`config.mk`:
```
export PLATFORM = asap7
export DESIGN_NAME = mixer_ctrl_sched
export DESIGN_NICKNAME = d
export VERILOG_FILES = /design/src/rtl/mixer_ctrl_pkg.sv /design/src/rtl/mixer_ctrl_vol_ramp.sv /design/src/rtl/mixer_ctrl_sched.sv
export SDC_FILE = /design/constraint.sdc
export NUM_CORES = 1
export LEC_CHECK = 0
export ABC_AREA = 1
export BUFFER_PORTS_ARGS = -buffer_cell BUFx2_ASAP7_75t_R
export CORE_ASPECT_RATIO = 0.75
export CORE_UTILIZATION = 45
export CORNER = TC
export CTS_CLUSTER_SIZE = 28
export DETAILED_ROUTE_END_ITERATION = 10
export HOLD_SLACK_MARGIN = 3.0
export PLACE_DENSITY = 0.64
export RECOVER_POWER = 25
export SYNTH_ARGS = -nofsm -noshare
export SYNTH_HDL_FRONTEND = slang
export SYNTH_HIERARCHICAL = 1
export SYNTH_MINIMUM_KEEP_SIZE = 0
export SYNTH_SLANG_ARGS = --single-unit
```
`constraint.sdc`:
```
# times in ps, capacitances in fF
create_clock -name clk -period 860 [get_ports clk]
set_input_delay 43 -clock clk [delete_from_list [all_inputs] [get_ports clk]]
set_output_delay 43 -clock clk [all_outputs]
set_load 1 [all_outputs]
```
`src/rtl/mixer_ctrl_pkg.sv`:
```
// Shared constants, register map and pan-sequencer state type for the
// mixer control/scheduling block.
package mixer_ctrl_pkg;

   localparam int GAIN_W = 20;
   localparam int VOL_W  = 25;
   localparam int PAN_W  = 16;

   localparam logic [GAIN_W-1:0] STEP_DEFAULT = 20'h00100;

   localparam logic [2:0] ADDR_VOL1   = 3'd0;
   localparam logic [2:0] ADDR_VOL2   = 3'd1;
   localparam logic [2:0] ADDR_VOL3   = 3'd2;
   localparam logic [2:0] ADDR_MASTER = 3'd3;
   localparam logic [2:0] ADDR_PAN    = 3'd4;
   localparam logic [2:0] ADDR_STEP   = 3'd5;

   typedef enum logic [1:0] {
      IDLE     = 2'd0,
      FADE_OUT = 2'd1,
      SWAP     = 2'd2,
      FADE_IN  = 2'd3
   } pan_state_t;

endpackage

```
`src/rtl/mixer_ctrl_vol_ramp.sv`:
```
// One volume ramp: moves cur toward its (possibly overridden) target by at
// most step per tick, clamping at the target so it never overshoots or wraps.
module vol_ramp
   import mixer_ctrl_pkg::*;
(
   input  logic              clk,
   input  logic              rst,
   input  logic              tick,
   input  logic [GAIN_W-1:0] step,
   input  logic [GAIN_W-1:0] tgt,
   input  logic              override_en,
   input  logic [GAIN_W-1:0] override_tgt,
   output logic [GAIN_W-1:0] cur,
   output logic              at_tgt
);

   logic [GAIN_W-1:0] eff_tgt;
   logic [GAIN_W-1:0] cur_next;
   logic [GAIN_W:0]   sum;
   logic [GAIN_W:0]   diff;

   assign eff_tgt = override_en ? override_tgt : tgt;
   assign at_tgt  = (cur == eff_tgt);

   // NOTE: every always_comb output gets a default first so no path leaves it unassigned (no latch).
   always_comb begin
      cur_next = cur;
      sum      = {1'b0, cur} + {1'b0, step};
      diff     = {1'b0, cur} - {1'b0, step};
      if (step == '0) begin
         cur_next = eff_tgt;
      end else if (cur < eff_tgt) begin
         cur_next = (sum > {1'b0, eff_tgt}) ? eff_tgt : sum[GAIN_W-1:0];
      end else if (cur > eff_tgt) begin
         // diff[GAIN_W] set means the subtraction went below zero.
         cur_next = (diff[GAIN_W] || (diff[GAIN_W-1:0] < eff_tgt)) ? eff_tgt : diff[GAIN_W-1:0];
      end
   end

   // NOTE: sequential state uses non-blocking assignments so all registers update together at the edge.
   always_ff @(posedge clk or posedge rst) begin
      if (rst) begin
         cur <= '0;
      end else if (tick) begin
         cur <= cur_next;
      end
   end

endmodule

```
`src/rtl/mixer_ctrl_sched.sv`:
```
// Host-facing register file, per-sample volume ramps and the click-free
// pan sequencer (fade master out, swap pan, fade master back in).
module mixer_ctrl_sched
   import mixer_ctrl_pkg::*;
(
   input  logic             clk,
   input  logic             rst,
   input  logic             sample_tick,
   input  logic             wr_en,
   input  logic [2:0]       wr_addr,
   input  logic [VOL_W-1:0] wr_data,
   output logic             wr_ready,
   output logic [VOL_W-1:0] volume1,
   output logic [VOL_W-1:0] volume2,
   output logic [VOL_W-1:0] volume3,
   output logic [VOL_W-1:0] volume_master,
   output logic [PAN_W-1:0] pan,
   output logic             busy,
   output logic             pan_done
);

   pan_state_t        state, state_next;
   logic [GAIN_W-1:0] tgt_q  [4];
   logic [GAIN_W-1:0] cur    [4];
   logic [3:0]        at_tgt;
   logic [GAIN_W-1:0] step_q;
   logic [PAN_W-1:0]  shadow_q;
   logic              accept;
   logic              fade_out;
   logic              pan_load;
   logic              done_set;
   logic              unused_wr_bits;

   assign wr_ready       = (state == IDLE);
   assign accept         = wr_en && wr_ready;
   assign fade_out       = (state == FADE_OUT);
   assign unused_wr_bits = ^wr_data[VOL_W-1:GAIN_W];

   // NOTE: the target array is reset explicitly because a reset must leave no stale target behind.
   always_ff @(posedge clk or posedge rst) begin
      if (rst) begin
         for (int i = 0; i < 4; i++) tgt_q[i] <= '0;
         step_q   <= STEP_DEFAULT;
         shadow_q <= '0;
      end else if (accept) begin
         case (wr_addr)
            ADDR_VOL1, ADDR_VOL2, ADDR_VOL3, ADDR_MASTER:
               tgt_q[wr_addr[1:0]] <= wr_data[GAIN_W-1:0];
            ADDR_PAN:  shadow_q <= wr_data[PAN_W-1:0];
            ADDR_STEP: step_q   <= wr_data[GAIN_W-1:0];
            default: ;
         endcase
      end
   end

   for (genvar i = 0; i < 4; i++) begin : g_ramp
      vol_ramp u_ramp (
         .clk          (clk),
         .rst          (rst),
         .tick         (sample_tick),
         .step         (step_q),
         .tgt          (tgt_q[i]),
         .override_en  ((i == 3) && fade_out),
         .override_tgt ('0),
         .cur          (cur[i]),
         .at_tgt       (at_tgt[i])
      );
   end

   always_comb begin
      state_next = state;
      pan_load   = 1'b0;
      done_set   = 1'b0;
      case (state)
         IDLE:     if (accept && (wr_addr == ADDR_PAN)) state_next = FADE_OUT;
         FADE_OUT: if (at_tgt[3]) state_next = SWAP;
         SWAP: begin
            pan_load   = 1'b1;
            state_next = FADE_IN;
         end
         FADE_IN: begin
            if (at_tgt[3]) begin
               state_next = IDLE;
               done_set   = 1'b1;
            end
         end
         default: state_next = IDLE;
      endcase
   end

   always_ff @(posedge clk or posedge rst) begin
      if (rst) begin
         state    <= IDLE;
         pan      <= '0;
         pan_done <= 1'b0;
      end else begin
         state    <= state_next;
         pan_done <= done_set;
         if (pan_load) pan <= shadow_q;
      end
   end

   assign busy          = (state != IDLE) || !(&at_tgt);
   assign volume1       = {{(VOL_W-GAIN_W){1'b0}}, cur[0]};
   assign volume2       = {{(VOL_W-GAIN_W){1'b0}}, cur[1]};
   assign volume3       = {{(VOL_W-GAIN_W){1'b0}}, cur[2]};
   assign volume_master = {{(VOL_W-GAIN_W){1'b0}}, cur[3]};

endmodule
```
# Word level (Yosys, flattened, before mapping)

Cells that the tools add are included.

Output and inout bits: 119
Input bits: 32
Register bits after elaboration: 215

Muxes and demuxes: 31
Magnitude comparators: 18
Bitwise operators: 1
Reductions and logical operators: 27
Add/subtract/negate cells: 8
Eq/ne operators: 15

Operators by type and width:

| operator           | number |
|---|---|
| $mux 20            | 22 |
| $lt 20x20->1       | 8 |
| $add 20x20->21     | 4 |
| $gt 21x20->1       | 4 |
| $sub 20x20->21     | 4 |
| $bwmux 80          | 1 |
| $eq 20x20->1       | 4 |
| $gt 20x20->1       | 4 |
| $demux 20 s2       | 1 |
| $logic_not 20->1   | 1 |
| $reduce_and 2->1   | 7 |
| $reduce_bool 3->1  | 4 |
| $pmux 2 s4         | 1 |
| $eq 3x2->1 const B | 2 |
| $eq 3x3->1 const B | 2 |
| $mux 2             | 3 |
| $logic_or 1x1->1   | 5 |
| $eq 2x2->1 const B | 2 |
| $ne 2x1->1 const B | 2 |
| $reduce_and 4->1   | 1 |
| $reduce_or 4->1    | 1 |
| $eq 3x1->1 const B | 1 |
| $ge 3x3->1 const B | 1 |
| $logic_and 1x1->1  | 3 |
| other kinds (10)   | 12 |

# Longest topological paths before layout

Gate-level depths: netlist (run 1).

Depth after elaboration: 8
Mapped depth: 25
Depth with buffers taken out: 23

# Cells and area by module

The synthesis (run 1) kept the hierarchy.

Modules (own cells, without submodules):

| module                          | instances | cells an instance | seq. area each (um^2) | area each (um^2) |
|---|---|---|---|---|
| vol_ramp (g_ramp[1].u_ramp ...) | 3         | 1180              | 7.582                 | 119.250 |
| vol_ramp (g_ramp[0].u_ramp)     | 1         | 1197              | 7.582                 | 121.101 |
| mixer_ctrl_sched                | 1         | 746               | 51.176                | 103.489 |

# Worst setup path after synthesis (run 1)

Ideal clock, no wire load.

Path kind: reg2reg
Start point: register step_q[1]
End point: register g_ramp[0].u_ramp.cur[1]
Setup slack: 123.6 ps
Buffers on the path: 1
Data arrival time: 713.6 ps
Cell stages (with the launch flop): 24
Setup time: 22.8 ps
Required time: 837.2 ps
Path through: DFFASRHQNx1 INVx1 INVx1 OAI21x1 OAI21x1 AOI21x1 OAI21x1 NAND2x1 NAND2x1 AOI21x1 FAx1 AND2x2 NOR2x1 INVx1 AOI21x1 NAND2x1 NOR2x1 AOI21x1 AOI21x1 BUFx2 AOI21x1 NAND2x1 AOI21x1 OAI21x1

Longest elaborated chain between the ends: 7
Elaborated cells on any way between the ends: 13
Those cells by class: add/sub (2); order compare (2); mux (5); reduce/logical (4)

Ends and longest elaborated chain:

| what                   | RTL line                  | source |
|---|---|---|
| start, declared        | mixer_ctrl_sched.sv:26    | `logic [GAIN_W-1:0] step_q;` |
| start signal, assigned | mixer_ctrl_sched.sv:50    | `ADDR_STEP: step_q <= wr_data[GAIN_W-1:0];` |
| $sub 20x20->21         | mixer_ctrl_vol_ramp.sv:29 | `diff = {1'b0, cur} - {1'b0, step};` |
| $lt 20x20->1           | mixer_ctrl_vol_ramp.sv:36 | `cur_next = (diff[GAIN_W] \|\| (diff[GAIN_W-1:0] < eff_tgt)) ? eff_tgt : diff[GAIN_W-1:0];` |
| $logic_or 1x1->1       | mixer_ctrl_vol_ramp.sv:36 |  |
| $mux 20                | mixer_ctrl_vol_ramp.sv:36 |  |
| $mux 20                | mixer_ctrl_vol_ramp.sv:34 | `end else if (cur > eff_tgt) begin` |
| $mux 20                | mixer_ctrl_vol_ramp.sv:32 | `end else if (cur < eff_tgt) begin` |
| $mux 20                | mixer_ctrl_vol_ramp.sv:30 | `if (step == '0) begin` |
| end signal, assigned   | mixer_ctrl_vol_ramp.sv:45 | `cur <= cur_next;` |
| end, declared          | mixer_ctrl_vol_ramp.sv:13 | `output logic [GAIN_W-1:0] cur,` |

Parallel ways exist; a longest one is shown, timed or not. The select of a mux whose other input is x is not followed.
A chain may end at the register's enable or synchronous reset.

# Final worst setup path (run 1)

Same ends and word-level chain as after synthesis.

==> run_results.csv, run 1 <==
group,metric,value,unit
detailed_routing,dr_wl_m3,7.21,mm
detailed_routing,dr.pass1.iters,4,
cts,clk_pin_slew,20,ps
setup_path,crit_type,"register to register",
cts,cts_tree,"built",
status,status,"finished with violations",
hold_path,hp-class,"primary input to register",
detailed_routing,drt_iter0_drc,774,
layout,drive_gt1_share,15.1,%
global_routing,grt_usage,13.1,%
synth,syn_inst,5483,
cts,cts_htree_levels,1,
detailed_routing,drtAntennaViolNets,0,
floorplanning,initial_core_util,45.2,%
global_routing,grt_pass1_wl,23.6,mm
timing,tightestPinTransition,684,ps
detailed_routing,vias,46960,
power,irDropWorstVdd,4.22,mV
synth,ys.flop_type,"DFFASRHQNx1",
cts,cts_sinks,215,
synth,synth-compound-area-share,30.4,%
synth,synth_comb_area_leader,"simple AND/OR/NAND/NOR gates",
synth,synth-simple-area-share,37.4,%
detailed_routing,avgViaCountPerCell,7.72,
detailed_routing,wl_m4,2.20,mm
timing,setup_tns,0,ps
detailed_routing,drc,0,
timing,drv_slew,75,
floorplanning,die_x,43.5,µm
floorplanning,die_area,1440,µm²
floorplanning,ios,151,
global_routing,grt_busiest_layer,"M2",
synth,ys_warn_count,36,
global_routing,grtUsagem3,24.5,%
setup_path,crit_arrival,862,ps
timing,skew,10.7,ps
synth,synth_seq_cells,215,
global_routing,use_m4,3.63,%
timing,rsz0062_at_grt,"false",
flow_run,drv_cap,1,
timing,setup_viol,0,
timing,relSlewSlack,-114,%
place,routabilityCongestion,0.644,
layout,nets,5828,
status,violations,"max-capacitance violations, max-slew violations",
synth,synthArstFlopShare,100,%
detailed_routing,routed_wl,16.1,mm
layout,final_cell_area,606,µm²
setup_path,critPathRequiredTime,928,ps
setup_path,path_max_fanout,20,
global_routing,grtUsagem2,34.5,%
place,io_buffers,125,
synth,syn_avg_cell_area,0.106,µm²
global_routing,grt_pass1_vias,39766,
detailed_routing,wl_per_cell,2.65,µm
timing,finalCritPeriodShare,92.3,%
global_routing,gr-total-overflow,0,
power,p_leak,420,nW
floorplanning,coreArea,1290,µm²
timing,fin_crit,794,ps
synth,synthesis.area,582,µm²
floorplanning,fp.dieH,33.2,µm
layout,syn_to_final_growth,4.03,%
synth,synth_xor_area_share,6.11,%
place,place_area,597,µm²
cts,cts_root_buffer,"BUFx8",
synth,ys_seq_area_share,14.0,%
global_routing,grt_max_degree,75,
detailed_routing,wl_m2,6.44,mm
setup_path,start_kind,"register",
floorplanning,num_rows,115,
layout,post-route-util,47.0,%
timing,max_freq,1260,MHz
place,dp_hpwl,13.3,mm
cts,cts_inserted_buffers,16,
cts,cts_buffer_depth,3,
cts,postCtsResizedCells,0,
setup_path,crit_path_end_kind,"register",
layout,diodes,0,
power,power.density,10200,nW/µm²
cts,insertion_delay,95,ps
synth,synthAdderAreaFrac,0.871,%
timing,timing_hold_violations_final,0,
synth,synthDistinctLibCells,43,
==> cells in the final DEF, fill, tap and decap left out, types with 87 or more instances in the layout <==
cell type    count
AOI21x1        652
XOR2x2         169
NOR2x1         706
INVx1          890
NAND3x1        133
DFFASRHQNx1    215
BUFx2          157
OA21x2          87
TIEHIx1        215
AND2x2         129
AO21x1         259
NAND2x1        985
OAI21x1        521
TIELOx1        109
==> synthesized netlist by cell type (all sizes together) (15+ instances only) <==
library cell  count  area (µm²)
NAND2          1041        94.3
INV             918        40.7
NOR2            735        66.0
AOI21           652        76.0
OAI21           521        60.8
BUF             266        24.3
AO21            259        22.7
DFFASRHQN       215        81.5
XOR2            169        27.1
NAND3           144        24.5
AND2            129        11.3
OA21             87        8.88
XNOR2            53        8.50
NOR3             44        7.06
AND4             41        4.18
AND3             33        2.89
OR3              28        2.45
MAJ              20        2.62
OR4              19        1.94
AOI211           17        2.97
OR2              17        1.49
AO22             16        2.10
AND5             15        1.75
==> cell type report <==
type / count / area [µm²]
repair buffers: 231 / 18.5
flip-flops and latches: 215 / 81.5
clock buffers: 20 / 5.32
well taps: 288 / 8.40
multi-input cells: 4078 / 436
fillers: 7085 / 682
tie cells: 324 / 14.2
inverters: 918 / 40.7
clock inverters: 7 / 1.66
==> metal layers <==
metal	part of all wire [%]	up-vias
M7	0.012	-
M6	0.037	2
M5	1.8	8
M4	14	249
M3	45	3244
M2	40	25867
M1	-	17590
==> stage by stage <==
step / setup slack [ps] / total power, mW / std cells / hold slack [ps]
after global routing: 37.2 / 6.43 / 6081 / 6.64
after floorplan: 124 / 5.29 / 5801 / 50.6
after CTS: 81.4 / 6.15 / 6080 / 3.07
after global placement: 89.4 / 5.83 / 6023 / 67.1
final: 65.9 / 6.17 / 6081 / 12.4
after detailed placement: 79.8 / 5.87 / 6023 / 66.7
==> cells by family after synthesis <==
group / after synthesis
AOI/OAI and AO/OA: 1578
xor gates and xnor gates: 222
adders and majority gates: 32
buffers and inverters: 1184
DFF: 215
other: 6
and+or+nand+nor: 2246
==> power breakdown <==
part | internal, mW | switching, mW
registers | 0.378 | 0.147
clock network | 0.136 | 0.133
logic | 1.86 | 3.51
==> registers in the layout (all words and copies together) (netlist names) <==
name,cells
step_q,20
state,2
shadow_q,16
pan,16
tgt_q,80
pan_done,1
g_ramp.u_ramp/cur,80
==> critical path, stage by stage (launching register included) <==
cell and delay (ps):
DFFASRHQNx1 61, INVx2 63, BUFx3 53, INVx1 30, OAI21x1 19, OAI21x1 24
AOI21x1 29, OAI21x1 21, NAND2x1 23, NAND2x1 17, AOI21x1 18, FAx1 86
AND2x2 50, NOR2x1 22, INVx1 17, AOI21x1 16, NAND2x1 17, NOR2x1 22
AOI21x1 15, AOI21x1 27, BUFx3 48, AOI21x1 20, NAND2x1 19, AOI21x1 14
OAI21x1 16
==> final timing paths <==
check	end	depth (start not counted)	slack [ps]	startpoint
min in group asynchronous	g_ramp[0].u_ramp/cur[5]$_DFFE_PP0P_	3	33	rst
worst max register to register	g_ramp[0].u_ramp/cur[1]$_DFFE_PP0P_	24	66	step_q[1]$_DFFE_PP0P_
max in group asynchronous	step_q[8]$_DFFE_PP1P_	4	409	rst
worst min register to register	tgt_q[12]$_DFFE_PP0P_	3	67	tgt_q[12]$_DFFE_PP0P_
worst min-delay path	shadow_q[2]$_DFFE_PP0P_	4	12	wr_data[2]
worst max-delay path	g_ramp[0].u_ramp/cur[1]$_DFFE_PP0P_	24	66	step_q[1]$_DFFE_PP0P_
==> what timing repair did <==
action,in CTS,in global routing
hold buffers,30,1
hold endpoints to repair,57,5
setup buffers,0,0
Power figures use the tool's default switching activity.
==> run 2: changes to the inputs <==
--- a/config.mk
+++ b/config.mk
@@ -6,6 +6,7 @@
 export NUM_CORES = 1
 export LEC_CHECK = 0
 export ABC_AREA = 1
+export ABC_CLOCK_PERIOD_IN_PS = 860
 export BUFFER_PORTS_ARGS = -buffer_cell BUFx2_ASAP7_75t_R
 export CORE_ASPECT_RATIO = 0.75
 export CORE_UTILIZATION = 45
@@ -15,8 +16,7 @@
 export HOLD_SLACK_MARGIN = 3.0
 export PLACE_DENSITY = 0.64
 export RECOVER_POWER = 25
+export SKIP_CTS_REPAIR_TIMING = 1
 export SYNTH_ARGS = -nofsm -noshare
 export SYNTH_HDL_FRONTEND = slang
-export SYNTH_HIERARCHICAL = 1
-export SYNTH_MINIMUM_KEEP_SIZE = 0
 export SYNTH_SLANG_ARGS = --single-unit
==> run_results.csv, run 2 <==
group,metric,value,unit
synth,ys.flop_type,"DFFASRHQNx1",
place,placedCellCount,5438,
setup_path,crit_arrival,840,ps
setup_path,rr_worst_depth,21,
synth,synthDistinctLibCells,47,
timing,max_freq,1300,MHz
floorplanning,coreArea,1190,µm²
place,routabilityCongestion,0.641,
global_routing,grt_usage,13.3,%
detailed_routing,routed_wl,15.4,mm
layout,fin_cells,5496,
layout,syn_to_final_growth,3.48,%
flow_run,drv_cap,1,
layout,layout_common_cells,"787 x NAND2x1, 765 x NOR2x1, 678 x INVx1, 585 x AOI21x1, 537 x OAI21x1",
synth,synth_seq_cells,215,
cts,clk_pin_slew,16,ps
global_routing,grt_pass1_vias,36696,
layout,drive_gt1_share,15.2,%
cts,cts_root_buffer,"BUFx8",
synth,netlist.area_leader.share,15.1,%
synth,synthesis.area,541,µm²
timing,rsz0062_at_grt,"false",
cts,cts_inserted_buffers,16,
setup_path,r2r-start,"step_q[14]$_DFFE_PP0P_",
synth,yosys.cell_count.top_type,"NAND2x1",
setup_path,crit_type,"register to register",
synth,yosysTopAreaCell,"DFFASRHQNx1",
setup_path,reg2reg_slack,92,ps
place,io_buffers,125,
detailed_routing,vias,43725,
detailed_routing,drtAntennaViolNets,0,
timing,tightestPinTransition,510,ps
synth,synth_area_leaders,"DFFASRHQNx1 15%, NAND2x1 13%, AOI21x1 13%",
timing,drv_slew,137,
status,status,"finished with violations",
hold_path,min_from,"wr_data[9]",
cts,insertion_delay,96,ps
synth,syn_inst,5005,
place,pre_cts_slack,98.5,ps
setup_path,r2r_end,"g_ramp[2].u_ramp.cur[6]$_DFFE_PP0P_",
synth,ys_warn_count,1,
floorplanning,fp.dieH,32.0,µm
setup_path,critPathRequiredTime,932,ps
global_routing,grt_max_degree,141,
detailed_routing,dr.pass1.iters,4,
setup_path,crit_end,"g_ramp[2].u_ramp.cur[6]$_DFFE_PP0P_",
hold_path,hp-class,"primary input to register",
floorplanning,die_x,42.0,µm
place,place_area,551,µm²
floorplanning,die_area,1350,µm²
timing,fin_crit,768,ps
setup_path,start_kind,"register",
place,dp_hpwl,12.3,mm
timing,finalCritPeriodShare,89.3,%
floorplanning,ios,151,
setup_path,path_max_fanout,16,
layout,top_regs,"g_ramp.u_ramp.cur x80, tgt_q x80, step_q x20",
synth,syn_avg_cell_area,0.108,µm²
floorplanning,num_rows,110,
layout,nets,5252,
layout,diodes,0,
detailed_routing,avgViaCountPerCell,7.96,
detailed_routing,drc,0,
floorplanning,initial_core_util,45.5,%
detailed_routing,wl_per_cell,2.79,µm
setup_path,cp-startpoint,"step_q[14]$_DFFE_PP0P_",
layout,final_cell_area,560,µm²
timing,setup_tns,0,ps
global_routing,grt_pass1_wl,22.2,mm
timing,setup_viol,0,
layout,final_common_cell,"NAND2x1",
synth,synthArstFlopShare,100,%
timing,worst_slack,92.0,ps
timing,relSlewSlack,-59.3,%
cts,cts_sinks,215,
synth,ys_seq_area_share,15.1,%
cts,cts_buffer_depth,3,
cts,cts_htree_levels,1,
setup_path,crit_path_end_kind,"register",
status,violations,"max-capacitance violations, max-slew violations",
global_routing,gr-total-overflow,0,
timing,timing_hold_violations_final,0,
hold_path,hold_depth,2,
synth,yosys-top-cells-count,"787 x NAND2x1, 765 x NOR2x1, 679 x INVx1",
timing,skew,11.5,ps
detailed_routing,drt_iter0_drc,858,
cts,cts_tree,"built",
==> run 2: worst min path at each step <==
stage	to	slack, ps
6_report	tgt_q[9]$_DFFE_PP0P_	5
4_1_cts	g_ramp[1].u_ramp.cur[10]$_DFFE_PP0P_	-36
3_5_place_dp	g_ramp[1].u_ramp.cur[10]$_DFFE_PP0P_	70
3_3_place_gp	g_ramp[1].u_ramp.cur[10]$_DFFE_PP0P_	69
2_1_floorplan	shadow_q[12]$_DFFE_PP0P_	51
5_1_grt	tgt_q[21]$_DFFE_PP0P_	3
==> run 2: cell type report <==
class / count / area (µm²)
inverter: 716 / 32.0
fill: 6566 / 628
multi-input combinational: 3801 / 403
clock inverter: 7 / 1.49
timing repair buffer: 225 / 17.9
clock buffer: 21 / 5.32
tie: 235 / 10.3
tap: 276 / 8.05
sequential: 215 / 81.5
==> run 2: critical path: stages, from the launching register on <==
cell,delay (ps)
DFFASRHQNx1,108
XOR2x2,80
INVx3,29
AOI21x1,23
NOR2x1,16
AOI21x1,16
NAND2x1,14
AOI21x1,28
OA21x2,33
FAx1,80
AND2x2,42
OR2x2,27
NOR2x1,14
NAND2x1,17
NOR2x1,23
AOI21x1,16
AOI21x1,32
BUFx3,47
NAND2x1,19
NAND2x1,19
AOI21x1,15
OAI21x1,18
==> run 2: cell families (layout without fill, tap and decap cells) <==
group                    Yosys count  count (layout)  share of synthesized area, %
flip-flops                       215             215                          15.1
AND/OR/NAND/NOR                 1959            1959                          34.4
XOR/XNOR                         218             218                          6.47
AO/OA/AOI/OAI                   1582            1582                          32.5
buffers and inverters            987             969                          10.4
adder cells (fa/ha/maj)           42              42                          1.15
other                              2             235                        0.0162
==> run 2: routing by layer <==
layer	track usage, %	wire (µm)	vias to the layer above
M5	1.01	197	8
M4	4.34	2220	219
M7	0	3	-
M3	24.1	6710	2981
M6	0	1	2
M1	-	-	16154
M2	35.6	6230	24361
==> run 2: per-stage QoR <==
stage          hold WS (ps)  util (%)
6_report               4.63      47.1
5_1_grt                3.37      47.1
4_1_cts               -36.2      47.0
3_5_place_dp           69.5      46.4
3_3_place_gp           69.0      46.4
2_1_floorplan          50.9         -
Power of run 2 is not shown: default switching activity piles up to over one toggle a cycle in this logic, so the estimate is an artifact.
